### config.mk
export PLATFORM = ihp-sg13g2
export DESIGN_NAME = hazard_fwd_unit
export DESIGN_NICKNAME = d
export VERILOG_FILES = /design/src/rtl/hazard_fwd_unit.sv
export SDC_FILE = /design/constraint.sdc
export NUM_CORES = 1
export LEC_CHECK = 0
export ABC_AREA = 0
export BUFFER_PORTS_ARGS = -buffer_cell sg13g2_buf_2
export CORE_UTILIZATION = 45
export DETAILED_ROUTE_END_ITERATION = 10
export GPL_TIMING_DRIVEN = 0
export PLACE_DENSITY = 0.66
export SETUP_SLACK_MARGIN = 0.05
export SYNTH_ARGS = -nofsm -noshare
export SYNTH_HDL_FRONTEND = slang
export SYNTH_SLANG_ARGS = --single-unit
export TNS_END_PERCENT = 20
### constraint.sdc
create_clock -name i_clock -period 3.3 [get_ports i_clock]
set_clock_uncertainty 0.15 [all_clocks]
set_input_delay 0.66 -clock i_clock [delete_from_list [all_inputs] [get_ports i_clock]]
set_output_delay 0.66 -clock i_clock [all_outputs]
set_load 0.1 [all_outputs]
### src/rtl/hazard_fwd_unit.sv
// Bypass select and load-use/memory-wait interlock: selects are combinational (0 cycles), stall count registered.
// Backpressure: o_stall holds PC and IF/ID, o_bubble kills ID/EX; a memory wait freezes everything without a bubble.
module hazard_fwd_unit #(
    parameter  int N_REG        = 32,
    parameter  int N_SRC        = 2,
    parameter  int N_STAGES     = 3,
    parameter  int LOAD_LATENCY = 1,
    parameter  int NB_STALL_CNT = 16,
    localparam int NB_IDX       = $clog2(N_REG),
    localparam int NB_SEL       = $clog2(N_STAGES + 1)
) (
    input  logic                         i_clock,
    input  logic                         i_reset_n,
    input  logic                         i_dec_valid,
    input  logic [N_SRC*NB_IDX-1:0]      i_src_index,
    input  logic [N_STAGES-1:0]          i_stage_write,
    input  logic [N_STAGES*NB_IDX-1:0]   i_stage_regdest,
    input  logic                         i_exe_mem_read,
    input  logic                         i_mem_busy,
    input  logic                         i_flush,
    output logic [N_SRC*NB_SEL-1:0]      o_src_select,
    output logic                         o_stall,
    output logic                         o_bubble,
    output logic [NB_STALL_CNT-1:0]      o_stall_count
);

    localparam int NB_CNT = 4;

    typedef enum logic [1:0] {
        ST_IDLE     = 2'd0,
        ST_STALL    = 2'd1,
        ST_WAIT_MEM = 2'd2
    } state_t;

    state_t                   state_q, state_d;
    logic [NB_CNT-1:0]        cnt_q, cnt_d;
    logic [NB_STALL_CNT-1:0]  stall_cnt_q, stall_cnt_d;

    logic [NB_IDX-1:0]        ld_dest;
    logic                     src_hit;
    logic                     hazard;
    logic                     hazard_live;

    // Scan from the oldest stage down so the youngest matching writer wins.
    always_comb begin
        o_src_select = '0;
        for (int k = 0; k < N_SRC; k++) begin
            for (int j = N_STAGES - 1; j >= 0; j--) begin
                if (i_stage_write[j]
                    && (i_src_index[k*NB_IDX +: NB_IDX] != '0)
                    && (i_stage_regdest[j*NB_IDX +: NB_IDX] == i_src_index[k*NB_IDX +: NB_IDX])) begin
                    o_src_select[k*NB_SEL +: NB_SEL] = NB_SEL'(j + 1);
                end
            end
        end
    end

    assign ld_dest = i_stage_regdest[0 +: NB_IDX];

    always_comb begin
        src_hit = 1'b0;
        for (int k = 0; k < N_SRC; k++) begin
            if (i_src_index[k*NB_IDX +: NB_IDX] == ld_dest) begin
                src_hit = 1'b1;
            end
        end
    end

    assign hazard = i_dec_valid & i_exe_mem_read & i_stage_write[0] & (ld_dest != '0) & src_hit;

    // Reset gates the hazard so an asserted reset can only stall on a memory wait.
    assign hazard_live = hazard & ~i_flush & i_reset_n;

    always_ff @(posedge i_clock or negedge i_reset_n) begin
        if (!i_reset_n) begin
            state_q     <= ST_IDLE;
            cnt_q       <= '0;
            stall_cnt_q <= '0;
        end else begin
            state_q     <= state_d;
            cnt_q       <= cnt_d;
            stall_cnt_q <= stall_cnt_d;
        end
    end

    always_comb begin
        state_d = state_q;
        cnt_d   = cnt_q;
        if (i_flush) begin
            state_d = ST_IDLE;
            cnt_d   = '0;
        end else if (i_mem_busy) begin
            state_d = ST_WAIT_MEM;
            cnt_d   = '0;
        end else begin
            case (state_q)
                ST_IDLE: begin
                    if (hazard && (LOAD_LATENCY > 1)) begin
                        state_d = ST_STALL;
                        cnt_d   = NB_CNT'(LOAD_LATENCY - 1);
                    end
                end
                ST_STALL: begin
                    if (cnt_q == NB_CNT'(1)) begin
                        state_d = ST_IDLE;
                        cnt_d   = '0;
                    end else begin
                        cnt_d   = cnt_q - NB_CNT'(1);
                    end
                end
                ST_WAIT_MEM: begin
                    state_d = ST_IDLE;
                    cnt_d   = '0;
                end
                default: begin
                    state_d = ST_IDLE;
                    cnt_d   = '0;
                end
            endcase
        end
    end

    always_comb begin
        o_stall  = ((state_q == ST_IDLE) & hazard_live) | (state_q == ST_STALL) | i_mem_busy;
        o_bubble = o_stall & ~i_mem_busy;
    end

    always_comb begin
        stall_cnt_d = stall_cnt_q;
        if (o_stall && (stall_cnt_q != '1)) begin
            stall_cnt_d = stall_cnt_q + NB_STALL_CNT'(1);
        end
    end

    assign o_stall_count = stall_cnt_q;

endmodule

# Yosys cells after proc, flatten, opt, wreduce, memory -nomap -nowiden
# Index checks and enable logic that the tools add are counted.
# W data, S select, Z words.
totals:
  ff_bits: 22
  output_inout_bits: 22
  in_bits: 34
op_classes:
  muxes: 16
  add_sub_neg: 2
  n_reduce_logical: 18
  bitwise: 12
  n_eq_ne: 13
ops:
  columns: ["op", "n"]
  rows:
  - ["$eq A5 B5 Y1", 8]
  - ["$mux W2", 9]
  - ["$add A16 B1 Y16 const B", 1]
  - ["$ne A16 B16 Y1 const B", 1]
  - ["$reduce_bool A5 Y1", 3]
  - ["$logic_and A1 B1 Y1", 13]
  - ["$mux W4", 3]
  - ["$and A1 B1 Y1", 8]
  - ["$pmux W4 S2", 1]
  - ["$eq A4 B1 Y1 const B", 1]
  - ["$ne A4 B4 Y1 const B", 1]
  - ["$pmux W2 S2", 1]
  - ["$sub A4 B1 Y4 const B", 1]
  - ["$ne A3 B3 Y1 const B", 1]
  - ["$eq A2 B1 Y1 const B", 1]
  - ["$logic_not A2 Y1", 1]
  - ["$mux W1", 2]
  - ["$not A1 Y1", 2]
  - ["$or A1 B1 Y1", 2]
  - ["$reduce_and A2 Y1", 1]

# Logic depth before layout (Yosys ltp)
# Gate-level depths: netlist of the first run.
logic_depth:
  word_depth: 10
  ltp_mapped: 8
  ltp_nobuf: 5

# Worst setup path before layout of the first run
# OpenSTA, ideal clock, no wires.
synth_path:
  path_kind: "input port to output port"
  startpoint: "input port i_dec_valid"
  endpoint: "output port o_bubble"
  required_ns: 2.490
  cell_stages: 6
  n_path_buf: 2
  setup_slack_ns: 0.272
  arrival_time_ns: 2.218
  cell_sequence: "nor2b_1 and4_1 buf_1 nand2_1 buf_1 nor3_1"
synth_between:
  elab_chain_cells: 10
synth_rtl:
  columns: ["element", "line", "rtl"]
  rows:
  - ["start: declaration", "14", "input logic i_dec_valid,"]
  - ["$and A1 B1 Y1 (4 in series)", "69", "assign hazard = i_dec_valid & i_exe_mem_read & i_stage_write[0] & (ld_dest != '0) & src_hit;"]
  - ["$and A1 B1 Y1 (2 in series)", "72", "assign hazard_live = hazard & ~i_flush & i_reset_n;"]
  - ["$and A1 B1 Y1", "124", "o_stall = ((state_q == ST_IDLE) & hazard_live) | (state_q == ST_STALL) | i_mem_busy;"]
  - ["$or A1 B1 Y1 (2 in series)", "124", null]
  - ["$and A1 B1 Y1", "125", "o_bubble = o_stall & ~i_mem_busy;"]
  - ["end: declaration", "23", "output logic o_bubble,"]
# No other way between the ends.

# Final worst setup path of the first run
layout_path:
  startpoint: "input port i_src_index[1]"
  endpoint: "output port o_bubble"
layout_between:
  elab_chain_cells: 10
layout_rtl:
  columns: ["element", "line", "rtl"]
  rows:
  - ["start: declaration", "15", "input logic [N_SRC*NB_IDX-1:0] i_src_index,"]
  - ["$eq A5 B5 Y1", "63", "if (i_src_index[k*NB_IDX +: NB_IDX] == ld_dest) begin"]
  - ["$mux W1 (2 in series)", "63", null]
  - ["$and A1 B1 Y1", "69", null]
  - ["$and A1 B1 Y1 (2 in series)", "72", null]
  - ["$and A1 B1 Y1", "124", null]
  - ["$or A1 B1 Y1 (2 in series)", "124", null]
  - ["$and A1 B1 Y1", "125", null]
# No other way between the ends.

==> results of run 1 <==
## worst max-delay path: stages
cell     delay (ns)
buf_2          0.09
xor2_1         0.11
nor3_1         0.16
a22oi_1        0.21
buf_8          0.13
buf_1          0.16
buf_2          0.13
buf_1          0.17
nor3_1         0.13
buf_2          0.25
## per-layer routing
metal	track usage [%]	part of all wire, %	vias to the layer above
Metal5	0	0	-
Metal4	0.200	2.4	0
Metal3	12.2	46	48
Metal2	19.3	52	897
Metal1	-	-	1031
## kinds of logic (layout without fill, tap and decap cells)
| kind of cell | Yosys count | in the layout | synth area share, % |
|---|---|---|---|
| flip-flops | 17 | 17 | 25.7 |
| XOR/XNOR | 31 | 31 | 13.9 |
| multiplexers | 6 | 6 | 3.64 |
| AND/OR/NAND/NOR | 137 | 137 | 41.7 |
| AO/OA/AOI/OAI | 24 | 24 | 7.60 |
| buffers and inverters | 26 | 100 | 7.55 |
## sequential cells by signal (all words and copies together), names as in the netlist
name,count
o_stall_count,16
state_q,1
## power groups by stage
stage               Clock (mW)  Sequential, mW  Combinational (mW)
global route             0.125           0.310               0.286
global placement             0           0.316               0.252
detailed placement           0           0.310               0.263
floorplan                    0           0.384               0.118
finish                   0.114           0.308               0.265
CTS                      0.116           0.307               0.264
## layout by cell type (no fill, tap or decap), drive strengths merged
cell type   n
nand3      10
nand4      23
a21o        1
nand3b      2
or4        10
or2         1
dfrbpq     17
nor3        5
xor2       26
and4        7
o21ai       6
mux2        6
nand2      27
a22oi       8
a221oi      2
xnor2       5
buf        85
and2        4
and3        4
nor4        7
or3         4
nor2       20
a21oi       7
inv        15
nand2b      6
nor2b       7
## path summary, 6_finish.rpt
| kind | endpoint | slack, ns | cells after the start |
|---|---|---|---|
| max in group asynchronous | o_stall_count[0] | 1.90 | 3 |
| min in group asynchronous | o_stall_count[3] | 0.51 | 1 |
| max | o_bubble | 0.29 | 10 |
| min reg2reg | o_stall_count[15] | 0.18 | 1 |
| max reg2reg | o_stall_count[7] | 1.57 | 9 |
| min | o_stall_count[15] | 0.18 | 1 |
## metrics by stage
step	setup WS, ns	cells	instance area, um2	hold slack, ns	util [%]
finish	0.294	315	3910	0.179	55.7
global route	0.170	315	3910	0.197	55.7
CTS	0.283	315	3910	0.176	55.7
detailed placement	0.288	307	3820	0.164	54.4
global placement	0.508	295	3730	0.158	53.2
floorplan	0.272	241	3240	0.421	-
## layout make-up
type                    count  area (um2)  share of cell area [%]
multi-input cells         198        2170                    55.4
flip-flops and latches     17         833                    21.3
repair buffers             66         577                    14.8
plain buffers              14         178                    4.55
clock buffers               5        72.6                    1.86
inverters                  12        67.1                    1.72
clock inverters             3        16.3                   0.418
==> flow_summary.json, run 1 <==
{
  "ys_seq_area_share_pct": 25.7,
  "drv_slew": 0,
  "cts_sinks": 17,
  "worst-path-max-fanout": 8,
  "hold_violations": 0,
  "io_pins": 56,
  "synth_flop_cell": "dfrbpq_1",
  "comb_power_share_pct": 38.6,
  "wl_per_cell_um": 24.6,
  "fp.dieH_um": 120,
  "internal-power_uw": 439,
  "finalSetupViolations": 0,
  "rows": 22,
  "netlist_instances": 241,
  "max_freq_mhz": 333,
  "r2r_start": "o_stall_count[6]",
  "clock_latency_ns": 0.19,
  "dieArea_um2": 14400,
  "peakVddDrop_uv": 4480,
  "gp_congestion": 0.567,
  "hold_path_class": "reg -> reg",
  "grt_pass1_vias": 2052,
  "grt.total_usage_pct": 7.71,
  "hold_start": "o_stall_count[15]",
  "finalCriticalPeriod_ns": 3.01,
  "max_cap_viol_count": 0,
  "synth_top_cell_by_area": "dfrbpq_1",
  "rsz0062_at_grt": "false",
  "syn_area_per_cell_um2": 13.5,
  "status": "finished clean",
  "cts_buffers": 5,
  "fin_setup_tns_ns": 0,
  "nets": 348,
  "power_density_nw_per_um2": 176,
  "ys_top_cells_by_area": "dfrbpq_1, xor2_1, nand4_1",
  "crit_path_start": "i_src_index[1]",
  "htreeDepth": 2,
  "wl_metal2_um": 4030,
  "finalPower_uw": 687,
  "fillers": 420,
  "drtPass1Iterations": 4,
  "yosys_warnings": 1,
  "post-cts-setup-buffers": 0,
  "critPathCaptureType": "output pin",
  "wl_metal3_um": 3520,
  "fin_crit_sh_pct": 91.1,
  "power.share.sequential_pct": 44.8,
  "drt_iter0_drc": 123,
  "synth_area_um2": 3240,
  "swShare_pct": 36.1,
  "grt_pass1_wl_um": 12700,
  "io_buffers": 54,
  "switchingPower_uw": 248,
  "cts_buffer_depth": 2,
  "ys_types": 34,
  "synth_commonest_cells": "nand2_1, xor2_1, nand4_1, nor2_1, dfrbpq_1",
  "drc_errors": 0,
  "vias": 1976,
  "tightest_slew_ns": 0.252,
  "cts_resized": 0,
  "yosys.area.top_type_share_pct": 25.7,
  "drt-total-wl_um": 7740,
  "drtAntennaViolNets": 0,
  "worstPathRequired_ns": 2.49,
  "grt_max_degree": 9,
  "hold_buffers": 0,
  "vias_per_cell": 6.27,
  "post-dp-hpwl_um": 6260,
  "maxSlewHeadroom_pct": 89.9,
  "grt_antenna_before_repair": 0,
  "syn-num-nets": 275,
  "initial_core_util_pct": 46.2,
  "taps": 0,
  "pwr-share-clk_pct": 16.6,
  "p_leak_nw": 212,
  "overflow": 0,
  "worstPathArrival_ns": 2.20,
  "yosys_register_bits": 17,
  "antenna_cells": 0,
  "fanout_violations": 0,
  "cts_tree": "built",
  "cts_root_buffer": "buf_4",
  "layout-drive-gt1-share_pct": 24.8,
  "startpoint_type": "input pin",
  "cts.clk_slew.worst_paths_ns": 0.04,
  "core_area_um2": 7030,
  "die_w_um": 120,
  "worstSetupPathType": "in -> out",
  "routed-wl-metal4_um": 185,
  "area_growth_pct": 20.5
}
(Power assumes the default switching activity.)
==> run 2, diff against run 1 <==
--- a/config.mk
+++ b/config.mk
@@ -10,6 +10,7 @@
 export CORE_UTILIZATION = 45
 export DETAILED_ROUTE_END_ITERATION = 10
 export GPL_TIMING_DRIVEN = 0
+export MAX_ROUTING_LAYER = Metal4
 export PLACE_DENSITY = 0.66
 export SETUP_SLACK_MARGIN = 0.05
 export SYNTH_ARGS = -nofsm -noshare
==> flow_summary.json, run 2 (synthesis gave the netlist of run 1 again) <==
{
  "max_freq_mhz": 333,
  "r2r_start": "o_stall_count[6]",
  "nets": 348,
  "fp.dieH_um": 120,
  "drc_errors": 0,
  "hold_violations": 0,
  "mostFrequentLayoutCells": "buf_2, xor2_1, nand2_1, nand4_1, nor2_1",
  "whs_endpoint": "o_stall_count[15]",
  "clock_latency_ns": 0.19,
  "peakVddDrop_uv": 4450,
  "fillers": 420,
  "post-cts-setup-buffers": 0,
  "hold_start": "o_stall_count[15]",
  "grt_max_degree": 9,
  "dieArea_um2": 14400,
  "fanout_violations": 0,
  "cts.clk_slew.worst_paths_ns": 0.04,
  "cts_buffers": 5,
  "largest_reg_flops": 16,
  "worstPathArrival_ns": 2.20,
  "grt_pass1_vias": 2059,
  "wl_per_cell_um": 24.6,
  "tightest_slew_ns": 0.250,
  "cts_sinks": 17,
  "grt.total_usage_pct": 10.7,
  "worstHoldPathCells": 1,
  "antenna_cells": 0,
  "final_cell_count_no_fill": 315,
  "holdWs_ns": 0.179,
  "initial_core_util_pct": 46.2,
  "htreeDepth": 2,
  "core_area_um2": 7030,
  "maxSlewHeadroom_pct": 90.0,
  "cts_resized": 0,
  "layout-drive-gt1-share_pct": 24.8,
  "final_util_pct": 55.7,
  "drt-total-wl_um": 7740,
  "final_common_cell": "buf_2",
  "worst_r2r_path_depth": 9,
  "drtPass1Iterations": 4,
  "dpl.cell_count": 307,
  "drtAntennaViolNets": 0,
  "io_pins": 56,
  "finalCriticalPeriod_ns": 3.01,
  "die_w_um": 120,
  "cts_root_buffer": "buf_4",
  "overflow": 0,
  "vias_per_cell": 6.18,
  "power_density_nw_per_um2": 176,
  "worst-path-max-fanout": 8,
  "fin_crit_sh_pct": 91.1,
  "worstPathRequired_ns": 2.49,
  "critPathCaptureType": "output pin",
  "reg2reg_slack_ns": 1.58,
  "hold_buffers": 0,
  "rsz0062_at_grt": "false",
  "drt_iter0_drc": 120,
  "drv_slew": 0,
  "max_cap_viol_count": 0,
  "taps": 0,
  "p_leak_nw": 212,
  "area_growth_pct": 20.5,
  "rows": 22,
  "status": "finished clean",
  "post-dp-hpwl_um": 6260,
  "cts_buffer_depth": 2,
  "grt_pass1_wl_um": 12700,
  "timing.rr.end": "o_stall_count[7]",
  "gp_congestion": 0.711,
  "grt_antenna_before_repair": 0,
  "finalPower_uw": 686,
  "hold_path_class": "reg -> reg",
  "worstSetupPathType": "in -> out",
  "finalSetupViolations": 0,
  "io_buffers": 54,
  "cts_tree": "built",
  "vias": 1947,
  "startpoint_type": "input pin",
  "fin_setup_tns_ns": 0
}
==> run 2: cell counts in the layout (fill, tap and decap cells not counted) <==
No cell type changed its count.
==> run 2: worst max-delay path: stages <==
cell,delay [ns]
buf_2,0.09
xor2_1,0.11
nor3_1,0.16
a22oi_1,0.21
buf_8,0.13
buf_1,0.15
buf_2,0.13
buf_1,0.17
nor3_1,0.13
buf_2,0.25
==> run 2: layer usage <==
metal   routed length (um)  global-route usage (%)  vias to the layer above
Metal1                   -                       -                     1030
Metal5                   0                       -                        -
Metal4                 174                   0.200                        0
Metal2                4020                    19.1                      880
Metal3                3540                    12.2                       37
==> run 2: area by class of cell <==
class                           instances  area [um2]  area share (%)
Timing Repair Buffer                   66         577            14.8
Sequential cell                        17         833            21.3
Multi-Input combinational cell        198        2170            55.4
Clock buffer                            5        72.6            1.86
Buffer                                 14         178            4.55
Inverter                               12        67.1            1.72
Clock inverter                          3        16.3           0.418
==> run 2: how the worst max path moves through the flow <==
stage,startpoint,endpoint
3_5_place_dp,i_src_index[1],o_bubble
2_1_floorplan,i_dec_valid,o_bubble
3_3_place_gp,i_reset_n,o_bubble
4_1_cts,i_src_index[1],o_bubble
5_1_grt,i_reset_n,o_bubble
6_report,i_src_index[1],o_bubble
==> run 2: where the power goes <==
part / switching (mW) / total, mW / internal [mW]
Combinational: 0.177 / 0.265 / 0.0880
Clock: 0.0551 / 0.114 / 0.0585
Sequential: 0.0155 / 0.308 / 0.292
Total: 0.247 / 0.686 / 0.439
==> run 2: per-stage QoR <==
| step | area (um2) | worst slack, ns |
|---|---|---|
| floorplan | 3240 | 0.272 |
| global placement | 3730 | 0.508 |
| detailed placement | 3820 | 0.288 |
| CTS | 3910 | 0.283 |
| global route | 3910 | 0.170 |
| finish | 3910 | 0.293 |
==> run 3, diff against run 2 <==
--- a/config.mk
+++ b/config.mk
@@ -7,11 +7,13 @@
 export LEC_CHECK = 0
 export ABC_AREA = 0
 export BUFFER_PORTS_ARGS = -buffer_cell sg13g2_buf_2
-export CORE_UTILIZATION = 45
+export CELL_PAD_IN_SITES_DETAIL_PLACEMENT = 2
+export CELL_PAD_IN_SITES_GLOBAL_PLACEMENT = 2
+export CORE_UTILIZATION = 35
 export DETAILED_ROUTE_END_ITERATION = 10
 export GPL_TIMING_DRIVEN = 0
 export MAX_ROUTING_LAYER = Metal4
-export PLACE_DENSITY = 0.66
+export PLACE_DENSITY = 0.83
 export SETUP_SLACK_MARGIN = 0.05
 export SYNTH_ARGS = -nofsm -noshare
 export SYNTH_HDL_FRONTEND = slang
==> flow_summary.json, run 3 (synthesis gave the netlist of run 1 again) <==
{
  "status": "finished clean",
  "switchingPower_uw": 261,
  "drt-total-wl_um": 9610,
  "maxSlewHeadroom_pct": 89.8,
  "pwr-share-clk_pct": 17.0,
  "wl_per_cell_um": 30.4,
  "worst-path-max-fanout": 8,
  "grt_max_degree": 9,
  "timing.rr.end": "o_stall_count[13]",
  "worstSetupPathType": "in -> out",
  "power.share.sequential_pct": 44.2,
  "fanout_violations": 0,
  "grt.total_usage_pct": 10.9,
  "layout-drive-gt1-share_pct": 25.0,
  "cts.clk_slew.worst_paths_ns": 0.04,
  "place_area_um2": 3830,
  "cts_buffers": 5,
  "comb_power_share_pct": 38.9,
  "overflow": 0,
  "taps": 0,
  "mostFrequentLayoutCells": "buf_2, xor2_1, nand2_1, nand4_1, nor2_1",
  "max_cap_viol_count": 0,
  "core_area_um2": 9070,
  "fin_setup_tns_ns": 0,
  "hold_violations": 0,
  "post-place-ws_ns": 0.118,
  "grt_antenna_before_repair": 0,
  "max_freq_mhz": 325,
  "area_growth_pct": 20.8,
  "reg2reg_slack_ns": 1.57,
  "nets": 349,
  "worst_r2r_path_depth": 9,
  "vias": 2015,
  "htreeDepth": 2,
  "p_leak_nw": 325,
  "grt_pass1_vias": 2212,
  "drt_iter0_drc": 81,
  "startpoint_type": "input pin",
  "fin_crit_sh_pct": 93.1,
  "r2r_start": "o_stall_count[6]",
  "internal-power_uw": 439,
  "whs_endpoint": "o_stall_count[15]",
  "drc_errors": 0,
  "largest_reg_flops": 16,
  "fp.dieH_um": 131,
  "grt_pass1_wl_um": 15100,
  "rows": 25,
  "rsz0062_at_grt": "false",
  "drtAntennaViolNets": 0,
  "drv_slew": 0,
  "critPathCaptureType": "output pin",
  "drtPass1Iterations": 4,
  "initial_core_util_pct": 35.8,
  "io_buffers": 54,
  "final_common_cell": "buf_2",
  "swShare_pct": 37.3,
  "crit_path_start": "i_reset_n",
  "antenna_cells": 0,
  "hold_path_class": "reg -> reg",
  "hold_start": "o_stall_count[15]",
  "fin_ws_ns": 0.228,
  "die_w_um": 131,
  "finalPower_uw": 700,
  "dieArea_um2": 17200,
  "finalSetupViolations": 0,
  "cts_root_buffer": "buf_4",
  "cts_sinks": 17,
  "gp_congestion": 0.642,
  "power_density_nw_per_um2": 179,
  "vias_per_cell": 6.38,
  "post-cts-setup-buffers": 0,
  "worstPathRequired_ns": 2.49,
  "io_pins": 56,
  "peakVddDrop_uv": 948,
  "worstHoldPathCells": 1,
  "hold_buffers": 0,
  "cts_tree": "built",
  "fin_area_um2": 3920,
  "cts_buffer_depth": 2,
  "post-dp-hpwl_um": 7820,
  "finalCriticalPeriod_ns": 3.07,
  "worstPathArrival_ns": 2.26,
  "clock_latency_ns": 0.19,
  "tightest_slew_ns": 0.255,
  "final_util_pct": 43.2
}
run 3: changes by cell type in the layout (fill, tap and decap cells not counted):
cell	before	now
buf_2	57	58
run 3: how the worst max path moves through the flow:
stage                     endpoint  depth (start not counted)  slack (ns)
final                      o_stall                         10        0.23
after global routing      o_bubble                         10        0.08
after CTS                  o_stall                         10        0.12
after detailed placement   o_stall                         10        0.12
after global placement    o_bubble                          7        0.48
after floorplan           o_bubble                          6        0.27
run 3: power by group through the flow:
stage                     Combinational (mW)  Sequential [mW]  Clock (mW)
after floorplan                        0.118            0.384           0
after global placement                 0.255            0.318           0
after detailed placement               0.272            0.312           0
after CTS                              0.273            0.309       0.122
after global routing                   0.295            0.312       0.133
final                                  0.272            0.309       0.119
run 3: layout make-up:
cell class                      count  area (um2)
Buffer                             14         178
Clock buffer                        5        72.6
Clock inverter                      3        16.3
Fill cell                         662        5150
Inverter                           12        67.1
Multi-Input combinational cell    198        2170
Sequential cell                    17         833
Timing Repair Buffer               67         586
run 3: per-layer routing:
layer / up-vias / track usage [%] / wire length [um]
Metal2: 968 / 20.6 / 5390
Metal1: 1034 / - / -
Metal4: 0 / 0 / 53
Metal5: - / - / 0
Metal3: 13 / 11.7 / 4170
run 3: timing repair:
action | in CTS | in global routing
resized for setup | 0 | 1
endpoints found under the hold margin | 0 | 0
setup endpoints to repair | 0 | 2
run 3: through the flow:
stage | hold slack (ns) | instances
2_1_floorplan | 0.421 | 241
3_3_place_gp | 0.163 | 295
3_5_place_dp | 0.164 | 308
4_1_cts | 0.177 | 316
5_1_grt | 0.195 | 316
6_report | 0.176 | 316
run 3: critical path, cell delays in order:
cell and delay (ns):
buf_2 0.05, buf_1 0.15, buf_2 0.20, and4_1 0.16
buf_1 0.17, nand2_1 0.15, buf_4 0.12, buf_1 0.16
o21ai_1 0.17, buf_2 0.27
